==> src/rtl/ro_puf_eval.sv <==
// Ring-oscillator PUF evaluator: enables a challenged oscillator pair, counts their
// synchronised rising edges over a programmable window and compares the two counts.
module ro_puf_eval #(
   parameter int unsigned N_RO   = 16,
   parameter int unsigned SEL_W  = 4,
   parameter int unsigned WIN_W  = 16,
   parameter int unsigned CNT_W  = 16,
   parameter int unsigned SETTLE = 4
) (
   input  logic             clk_i,
   input  logic             rst_i,
   input  logic [N_RO-1:0]  ro_i,
   output logic [N_RO-1:0]  ro_en_o,
   input  logic             start_i,
   input  logic [SEL_W-1:0] sel_a_i,
   input  logic [SEL_W-1:0] sel_b_i,
   input  logic [WIN_W-1:0] win_len_i,
   output logic             busy_o,
   output logic             done_o,
   output logic             resp_o,
   output logic             tie_o,
   output logic             err_o,
   output logic [CNT_W-1:0] cnt_a_o,
   output logic [CNT_W-1:0] cnt_b_o
);

   localparam int unsigned SelN = 2 ** SEL_W;
   localparam int unsigned StlW = $clog2(SETTLE + 1);
   localparam logic [CNT_W-1:0] CntMax = '1;

   typedef enum logic [2:0] {StIdle, StSettle, StCount, StCompare, StDone} state_e;

   state_e            state_q, state_d;
   logic [N_RO-1:0]   sync1_q, sync2_q, sync3_q;
   logic [SEL_W-1:0]  sel_a_q, sel_a_d, sel_b_q, sel_b_d;
   logic [WIN_W-1:0]  win_q, win_d;
   logic [StlW-1:0]   stl_q, stl_d;
   logic [CNT_W-1:0]  cnt_a_q, cnt_a_d, cnt_b_q, cnt_b_d;
   logic [CNT_W-1:0]  out_a_q, out_a_d, out_b_q, out_b_d;
   logic [N_RO-1:0]   ro_en_q, ro_en_d;
   logic              busy_q, busy_d, resp_q, resp_d, tie_q, tie_d, err_q, err_d;
   logic [SelN-1:0]   edge_pad;
   logic [N_RO-1:0]   en_mask;
   logic              req_bad;

   always_ff @(posedge clk_i) begin
      if (rst_i) begin
         state_q <= StIdle;
         sync1_q <= '0;
         sync2_q <= '0;
         sync3_q <= '0;
         sel_a_q <= '0;
         sel_b_q <= '0;
         win_q   <= '0;
         stl_q   <= '0;
         cnt_a_q <= '0;
         cnt_b_q <= '0;
         out_a_q <= '0;
         out_b_q <= '0;
         ro_en_q <= '0;
         busy_q  <= 1'b0;
         resp_q  <= 1'b0;
         tie_q   <= 1'b0;
         err_q   <= 1'b0;
      end else begin
         state_q <= state_d;
         sync1_q <= ro_i;
         sync2_q <= sync1_q;
         sync3_q <= sync2_q;
         sel_a_q <= sel_a_d;
         sel_b_q <= sel_b_d;
         win_q   <= win_d;
         stl_q   <= stl_d;
         cnt_a_q <= cnt_a_d;
         cnt_b_q <= cnt_b_d;
         out_a_q <= out_a_d;
         out_b_q <= out_b_d;
         ro_en_q <= ro_en_d;
         busy_q  <= busy_d;
         resp_q  <= resp_d;
         tie_q   <= tie_d;
         err_q   <= err_d;
      end
   end

   // Request decode straight from the inputs; only consulted in StIdle.
   always_comb begin
      en_mask = '0;
      for (int unsigned i = 0; i < N_RO; i++) begin
         en_mask[i] = (sel_a_i == SEL_W'(i)) || (sel_b_i == SEL_W'(i));
      end
      req_bad = (sel_a_i == sel_b_i) || (32'(sel_a_i) >= N_RO) || (32'(sel_b_i) >= N_RO) ||
                (win_len_i == '0);
   end

   always_comb begin
      state_d  = state_q;
      sel_a_d  = sel_a_q;
      sel_b_d  = sel_b_q;
      win_d    = win_q;
      stl_d    = stl_q;
      cnt_a_d  = cnt_a_q;
      cnt_b_d  = cnt_b_q;
      out_a_d  = out_a_q;
      out_b_d  = out_b_q;
      ro_en_d  = ro_en_q;
      busy_d   = busy_q;
      resp_d   = resp_q;
      tie_d    = tie_q;
      err_d    = err_q;
      edge_pad = '0;
      edge_pad[N_RO-1:0] = sync2_q & ~sync3_q;

      unique case (state_q)
         StIdle: begin
            if (start_i) begin
               sel_a_d = sel_a_i;
               sel_b_d = sel_b_i;
               win_d   = win_len_i;
               if (req_bad) begin
                  err_d   = 1'b1;
                  resp_d  = 1'b0;
                  tie_d   = 1'b0;
                  out_a_d = '0;
                  out_b_d = '0;
                  state_d = StDone;
               end else begin
                  cnt_a_d = '0;
                  cnt_b_d = '0;
                  stl_d   = '0;
                  busy_d  = 1'b1;
                  ro_en_d = en_mask;
                  state_d = StSettle;
               end
            end
         end
         StSettle: begin
            if (stl_q == StlW'(SETTLE - 1)) state_d = StCount;
            else                            stl_d   = stl_q + StlW'(1);
         end
         StCount: begin
            if (edge_pad[sel_a_q] && (cnt_a_q != CntMax)) cnt_a_d = cnt_a_q + CNT_W'(1);
            if (edge_pad[sel_b_q] && (cnt_b_q != CntMax)) cnt_b_d = cnt_b_q + CNT_W'(1);
            if (win_q == WIN_W'(1)) state_d = StCompare;
            else                    win_d   = win_q - WIN_W'(1);
         end
         StCompare: begin
            resp_d  = cnt_a_q > cnt_b_q;
            tie_d   = cnt_a_q == cnt_b_q;
            out_a_d = cnt_a_q;
            out_b_d = cnt_b_q;
            err_d   = 1'b0;
            ro_en_d = '0;
            state_d = StDone;
         end
         StDone: begin
            busy_d  = 1'b0;
            state_d = StIdle;
         end
         default: state_d = StIdle;
      endcase
   end

   assign ro_en_o = ro_en_q;
   assign busy_o  = busy_q;
   assign done_o  = (state_q == StDone);
   assign resp_o  = resp_q;
   assign tie_o   = tie_q;
   assign err_o   = err_q;
   assign cnt_a_o = out_a_q;
   assign cnt_b_o = out_b_q;

endmodule

==> config.mk <==
export PLATFORM = asap7
export DESIGN_NAME = ro_puf_eval
export DESIGN_NICKNAME = d
export VERILOG_FILES = /design/src/rtl/ro_puf_eval.sv
export SDC_FILE = /design/constraint.sdc
export NUM_CORES = 1
export LEC_CHECK = 0
export BUFFER_PORTS_ARGS = -buffer_cell BUFx2_ASAP7_75t_R
export CAP_MARGIN = 20
export CORE_ASPECT_RATIO = 0.6
export CORE_MARGIN = 2
export CORE_UTILIZATION = 55
export CORNER = BC
export CTS_CLUSTER_SIZE = 24
export DETAILED_ROUTE_END_ITERATION = 8
export MAX_ROUTING_LAYER = M5
export PLACE_DENSITY = 0.78
export SLEW_MARGIN = 20
export SYNTH_ARGS = -nofsm -noshare
export SYNTH_HDL_FRONTEND = slang
export SYNTH_SLANG_ARGS = --single-unit
==> constraint.sdc <==
# times in ps, capacitances in fF
create_clock -name clk_i -period 370 [get_ports clk_i]
set_input_delay 37 -clock clk_i [delete_from_list [all_inputs] [get_ports clk_i]]
set_output_delay 37 -clock clk_i [all_outputs]
set_load 1 [all_outputs]
Word level (Yosys, flattened, before mapping). Cells that the tools add are included.

Register bits after elaboration: 162. Bits in latches: 0. Memory bits (writable): 0. Memory bits (read-only): 0. Input port bits: 43. Output and inout port bits: 53. Word-level logic and storage cells: 150. Memories kept: 0.

Add/sub/neg operators: 4. Multipliers: 0. Divide/modulo/power cells: 0. $lt $le $gt $ge: 3. Eq/ne operators: 49. Shift-type cells: 0. Multiplexer cells: 39. Bitwise operators: 2. Reduce and logical (&&, ||, !) cells: 36.

Operators with widths (count): 16-bit one-hot mux with 2 select lines (6); 16-bit two-way mux (10); 4-bit == test, second input constant (16); 16-bit by 1-bit adder with 16-bit output, second input constant (2); 4-bit by 3-bit == test with 1-bit output, second input constant (8); 16-bit inequality test, second input constant (2); 3-bit two-way mux (7); 2-bit inequality test, second input constant (9); 1-bit logical OR (17); 16-bit bitwise AND (1); 16-bit by 1-bit == test with 1-bit output, second input constant (1); 16-bit == test (1); 4-bit by 2-bit == test with 1-bit output, second input constant (4); 16-bit greater-than comparator (1); 16-bit logical NOT (1); 16-bit NOT (1); 16-bit by 1-bit subtractor with 16-bit output, second input constant (1); 3-bit AND reduction (5); 3-bit one-hot mux with 4 select lines (1); 4-bit AND reduction (3); 4-bit by 5-bit less-than comparator with 1-bit output, second input constant (2); 3-bit by 2-bit == test with 1-bit output, second input constant (3); 1-bit binary-select mux with 4-bit select (2); 4-bit by 1-bit == test with 1-bit output, second input constant (2); other kinds (12) (27).

Depth between registers and ports, before layout. Gate-level depths: netlist (run 1).

Depth after elaboration: 7. Depth in mapped cells: 11.

Worst setup path before layout (run 1). Ideal clock, no wire load.

Path type: flip-flop to flip-flop. Start: reg cnt_b_q[3]. End: reg cnt_b_q[1]. Arrival: 291.8 ps. Required time: 354.9 ps. Setup slack: 63.2 ps. Cell stages (with the launch flop): 10. Path through: DFFHQNx1 -> OR5x2 -> OR4x2 -> OR4x2 -> OR4x1 -> OR3x2 -> NAND2x2 -> BUFx6f -> AND3x1 -> OA21x2.

Word-level cells in the longest chain between the ends: 4.

Ends and longest elaborated chain: start, declared (line 38) `logic [CNT_W-1:0] cnt_a_q, cnt_a_d, cnt_b_q, cnt_b_d;`; start signal, assigned (line 75) `cnt_b_q <= cnt_b_d;`; 16-bit inequality test (line 143) `if (edge_pad[sel_b_q] && (cnt_b_q != CntMax)) cnt_b_d = cnt_b_q + CNT_W'(1);`; 1-bit logical AND (line 143); 2-bit inequality test (no source line); 4-bit AND reduction (no source line).

Every way passes these cells. A chain may end at the register's enable or synchronous reset.

Final worst setup path (run 1).
Start: reg cnt_a_q[1]. End: reg cnt_a_q[12].

Word-level cells in the longest chain between the ends: 4. Elaborated cells between the ends (all ways): 7. Classes of those cells: 1 x add/sub; 2 x eq/ne; 2 x mux; 2 x reduce/logical.

Ends and longest elaborated chain: start, declared (line 38); start signal, assigned (line 74) `cnt_a_q <= cnt_a_d;`; branches (longest 4 deep; another with 16-bit by 1-bit adder with 16-bit output).

Several ways; the timed one is not identified. The select of a mux whose other input is x is not followed.

==> impl_metrics.tcl, run 1 <==
set metrics [dict create \
    cp_common_cell "OR4x1" \
    status "complete, no violations" \
    wl_per_cell_um 2.28 \
    seq_area_frac_synth_pct 40.6 \
    grt_pass1_vias 7783 \
    die_y_um 15.3 \
    slowest_delay_ps 55 \
    crit_path_end "cnt_a_q[12]$_SDFFE_PP0P_" \
    p_leak_nw 83.3 \
    syn_avg_cell_area_um2 0.128 \
    fin_crit_ps 326 \
    finClkSkew_ps 4.61 \
    fin_setup_tns_ps 0 \
    hold_viol_final 0 \
    drv_slew 0 \
    grt_overflow_total 0 \
    yosys.area_share.adder_pct 0.789 \
    power_density_nw_per_um2 15800 \
    rrSetupSlack_ps 44 \
    cts-root-buf "BUFx4" \
    hpwl_mm 1.82 \
    yosys.area_share.xor_xnor_pct 2.48 \
    syn_inst 912 \
    r2r_start "cnt_a_q[1]$_SDFFE_PP0P_" \
    cts_setup_buffers 0 \
    grt_max_degree 55 \
    drv_cap 0 \
    cts_tree "built" \
    critical_path.startpoint "cnt_a_q[1]$_SDFFE_PP0P_" \
    r2r-end "cnt_a_q[12]$_SDFFE_PP0P_" \
    cts_buffer_depth 2 \
    wl_mm 2.53 \
    worstMarginPinSlew_ps 181 \
    cp.required_ps 425 \
    drt-initial-drc-count 215 \
    mostFrequentLayoutCell "DFFHQNx1" \
    numPortBuffers 95 \
    via_count 8453 \
    syn_to_final_growth_pct 12.7 \
    synth_nets 955 \
    antenna_cells 0 \
    worstPathMaxFanout 18 \
    cts_sinks 162 \
    die_w_um 22.8 \
    vdd_drop_max_mv 5.05 \
    first_pass_iters 4 \
    start_kind "flop" \
    cp_cell_sequence "OR4x1 > OR4x1 > OR4x1 > OR4x1 > AND4x2 > NAND2x2 > AND2x2 > OA211x2" \
    timing.hold.ws_ps 2.63 \
    synth_seq_cells 162 \
    crit_slowest_cell "DFFHQNx1" \
    syn_area_um2 116 \
    yosysUniqueCellTypes 43 \
    crit_path_end_kind "flop" \
    setup_viol 0 \
    grt_pass1_wl_mm 3.99 \
    crit_type "reg2reg" \
    start_util_pct 56.3 \
    synthSimpleGateAreaFrac_pct 24.8 \
    grt_use_total_pct 11.6 \
    io_pins 96 \
    rsz0062_at_grt "false" \
    gp_congestion 0.662 \
    coreArea_um2 207 \
    die-area_um2 348 \
    placementRows 41 \
    maxSlewHeadroom_pct 43.4 \
    fin_nets 1059 \
    hold_path.class "in2reg" \
    drive_gt1_share_pct 35.2 \
    synth-compound-area-share_pct 22.4 \
    synth_top_cell_area_share_pct 40.6 \
    synthFlopType "DFFHQNx1" \
    max_freq_mhz 3060 \
    drc 0 \
    cp.arrival_ps 381 \
    synth_top_cell_by_area "DFFHQNx1" \
    async_flop_share_pct 0 \
    yosys_warnings 1 \
    cts_buffers 17 \
    clkTransAtPathRegs_ps 14 \
    ant_nets 0 \
    h-tree-depth 4 \
    netlist_top_cells_area "DFFHQNx1, AND2x2, INVx1" \
    detail_route.vias_per_cell 7.61 \
    cts_resized 0 \
    synth_comb_area_leader "simple AND/OR/NAND/NOR gates" \
    clock_latency_ps 64 \
    layout_common_cells "DFFHQNx1, BUFx2, INVx1" \
    fin_crit_sh_pct 88.2 \
    reg2reg_depth 8 \
    hold_buffers 40 \
]
-- power by group --
| part | internal (mW) | total (mW) | leakage [nW] | switching [mW] |
|---|---|---|---|---|
| registers | 0.742 | 0.808 | 26.5 | 0.0664 |
| clock network | 0.387 | 0.673 | 5.41 | 0.286 |
| logic | 0.248 | 0.589 | 51.4 | 0.341 |
-- worst max-delay path: cells and delay by family, from the launching register on --
kind / cells / cell delay, ps
simple gates: 7 / 237
flops: 1 / 55
compound gates: 1 / 20
-- kinds of logic (layout without fill, tap and decap cells) --
logic type / after synthesis / after routing
AO/OA/AOI/OAI: 219 / 219
flip-flops: 162 / 162
buffers and inverters: 195 / 312
XOR/XNOR: 18 / 18
adder cells (fa/ha/maj): 7 / 7
AND/OR/NAND/NOR: 311 / 311
-- worst min-delay path by stage --
stage,from,to,slack [ps],cells after the start
5_1_grt,win_len_i[5],win_q[5]$_SDFFE_PP0P_,0.09,4
3_5_place_dp,sync1_q[10]$_SDFF_PP0_,sync2_q[10]$_SDFF_PP0_,33,1
6_report,win_len_i[5],win_q[5]$_SDFFE_PP0P_,3,4
4_1_cts,sel_a_i[1],sel_a_q[1]$_SDFFE_PP0P_,0.3,2
2_1_floorplan,sync1_q[0]$_SDFF_PP0_,sync2_q[0]$_SDFF_PP0_,33,1
3_3_place_gp,sync1_q[10]$_SDFF_PP0_,sync2_q[10]$_SDFF_PP0_,33,1
-- layer usage --
metal  share of wire, %  up-vias  global-route usage (%)  wire, um
M1                    -     3328                       -         -
M2                   41     4448                    22.2      1030
M3                   42      589                    14.8      1060
M4                   13       88                    4.20       341
M5                  4.2        0                    2.84       107
M6                    0        0                       -         0
M7                    0        -                       -         0
-- synthesized netlist by cell type (8+ instances only) --
| library cell | number |
|---|---|
| DFFHQNx1 | 162 |
| INVx1 | 137 |
| AND2x2 | 94 |
| NOR2x1 | 56 |
| BUFx2 | 52 |
| AO21x1 | 46 |
| AND3x1 | 38 |
| AO22x1 | 30 |
| OAI22x1 | 29 |
| NAND2x1 | 25 |
| OA211x2 | 21 |
| OR4x1 | 21 |
| OA21x2 | 20 |
| AND4x1 | 19 |
| OR3x1 | 19 |
| AOI21x1 | 18 |
| OAI21x1 | 16 |
| AO32x1 | 15 |
| AOI22x1 | 14 |
| XNOR2x2 | 13 |
| OR2x2 | 8 |
-- cell type report --
class / instances / area [um^2]
tap: 82 / 2.39
sequential: 162 / 47.2
clock inverter: 10 / 1.41
clock buffer: 22 / 4.78
multi-input combinational: 555 / 58.7
fill: 1048 / 75.7
timing repair buffer: 143 / 10.6
inverter: 137 / 6.01
-- per-stage QoR --
step	instance area [um^2]	utilization (%)	power, mW	setup slack [ps]	instances
after floorplan	116	-	1.34	63.2	912
after global placement	122	59.0	1.40	50.9	1038
after detailed placement	122	59.0	1.40	45.1	1038
after CTS	131	63.4	2.07	49.0	1110
after global routing	131	63.4	2.12	34.5	1111
final	131	63.4	2.07	43.5	1111
-- state kept, by name (all words and copies together), names as in the netlist --
register	count
stl_q	3
cnt_b_q	16
state_q	3
busy_o	1
err_o	1
sync3_q	16
sel_b_q	4
ro_en_o	16
cnt_a_o	16
cnt_a_q	16
sync2_q	16
resp_o	1
cnt_b_o	16
tie_o	1
win_q	16
sync1_q	16
sel_a_q	4
Power figures use the tool's default switching activity.
==> run 2, diff against run 1 <==
- clock period: 370 -> 330 ps (I/O delays scaled with it)
==> impl_metrics.tcl, run 2 (synthesis results as in run 1) <==
set metrics [dict create \
    status "complete, no violations" \
    maxSlewHeadroom_pct 61.1 \
    hold_depth 3 \
    p_total_mw 2.33 \
    first_pass_iters 4 \
    cp.arrival_ps 369 \
    grt_use_total_pct 11.4 \
    fin_setup_tns_ps 0 \
    worstMarginPinSlew_ps 125 \
    numPortBuffers 95 \
    drc 0 \
    h-tree-depth 4 \
    cts_tree "built" \
    r2r_start "cnt_b_q[2]$_SDFFE_PP0P_" \
    cts_sinks 162 \
    via_count 8693 \
    wl_mm 2.52 \
    vdd_drop_max_mv 6.52 \
    start_kind "flop" \
    grt_max_degree 39 \
    drv_slew 0 \
    cts_buffers 17 \
    dr_wl_m4_um 327 \
    syn_to_final_growth_pct 15.6 \
    finClkSkew_ps 7.57 \
    post_dp_cell_area_um2 123 \
    wl_per_cell_um 2.19 \
    layout_common_cells "DFFHQNx1, BUFx2, INVx1" \
    die_w_um 22.8 \
    hold_path.class "in2reg" \
    cts-root-buf "BUFx4" \
    fin_nets 1099 \
    dp_cells 1053 \
    setup_viol 0 \
    grt_pass1_wl_mm 3.90 \
    hold_viol_final 0 \
    rrSetupSlack_ps 15 \
    design_area_um2 135 \
    fin_crit_ps 315 \
    r2r-end "cnt_b_q[5]$_SDFFE_PP0P_" \
    gp_congestion 0.673 \
    clkTransAtPathRegs_ps 15 \
    hold_end "err_o$_SDFFE_PP0P_" \
    clock_latency_ps 67 \
    wl_m2_mm 1.06 \
    drive_gt1_share_pct 37.6 \
    detail_route.vias_per_cell 7.55 \
    drv_cap 0 \
    hpwl_mm 1.82 \
    power_density_nw_per_um2 17300 \
    coreArea_um2 207 \
    min_from "start_i" \
    fin_crit_sh_pct 95.5 \
    timing.hold.ws_ps 2.40 \
    hold_buffers 53 \
    max_freq_mhz 3170 \
    placementRows 41 \
    cts_setup_buffers 0 \
    antenna_cells 0 \
    die_y_um 15.3 \
    grt_overflow_total 0 \
    rsz0062_at_grt "false" \
    cts_resized 0 \
    final_cells 1151 \
    start_util_pct 56.3 \
    crit_path_end_kind "flop" \
    cp.required_ps 384 \
    crit_type "reg2reg" \
    m3_length_mm 1.03 \
    worstPathMaxFanout 15 \
    place_ws_ps 18.2 \
    die-area_um2 348 \
    drt-initial-drc-count 268 \
    io_pins 96 \
    final_util_pct 65.1 \
    ant_nets 0 \
    reg2reg_depth 8 \
    cts_buffer_depth 2 \
    fin_ws_ps 14.8 \
    grt_pass1_vias 7599 \
    p_leak_nw 86.2 \
]
-- run 2: cell types whose count changed in the layout (fill, tap and decap cells not counted), moves of 2 or more --
| cell | delta |
|---|---|
| BUFx2 | +25 |
| INVx3 | -2 |
| BUFx3 | +15 |
| BUFx12 | -2 |
-- run 2: worst max-delay path, cell delays in order, from the launching register on --
cell and delay (ps):
DFFHQNx1 46, OR5x2 43, OR4x2 37, OR4x2 39
OR4x1 30, OR3x2 32, NAND2x2 29, AO32x1 26
AO32x1 18
-- run 2: how the worst max path moves through the flow --
stage | startpoint | slack [ps] | cells after the start | endpoint
floorplan | cnt_b_q[3]$_SDFFE_PP0P_ | 23 | 9 | cnt_b_q[1]$_SDFFE_PP0P_
global placement | cnt_b_q[4]$_SDFFE_PP0P_ | 22 | 8 | cnt_b_q[4]$_SDFFE_PP0P_
detailed placement | cnt_b_q[4]$_SDFFE_PP0P_ | 18 | 8 | cnt_b_q[5]$_SDFFE_PP0P_
CTS | cnt_b_q[4]$_SDFFE_PP0P_ | 21 | 8 | cnt_b_q[5]$_SDFFE_PP0P_
global route | cnt_b_q[4]$_SDFFE_PP0P_ | 10 | 8 | cnt_b_q[5]$_SDFFE_PP0P_
finish | cnt_b_q[2]$_SDFFE_PP0P_ | 15 | 8 | cnt_b_q[5]$_SDFFE_PP0P_
-- run 2: per-layer routing --
metal / GRT usage (%) / part of all wire, %
M4: 3.51 / 13
M6: - / 0
M2: 22.3 / 42
M3: 14.4 / 41
M5: 2.79 / 4.2
M7: - / 0
-- run 2: area by class of cell --
type / count / area, um^2
tap: 82 / 2.39
sequential: 162 / 47.2
clock inverter: 11 / 2.04
inverter: 137 / 6.01
timing repair buffer: 183 / 13.7
multi-input combinational: 555 / 58.7
fill: 1041 / 72.3
clock buffer: 21 / 4.43
-- run 2: power by group --
group          switching (mW)  total, mW  internal, mW
combinational           0.395      0.688         0.293
sequential             0.0656      0.897         0.831
clock                   0.336      0.744         0.408
total                   0.796       2.33          1.53
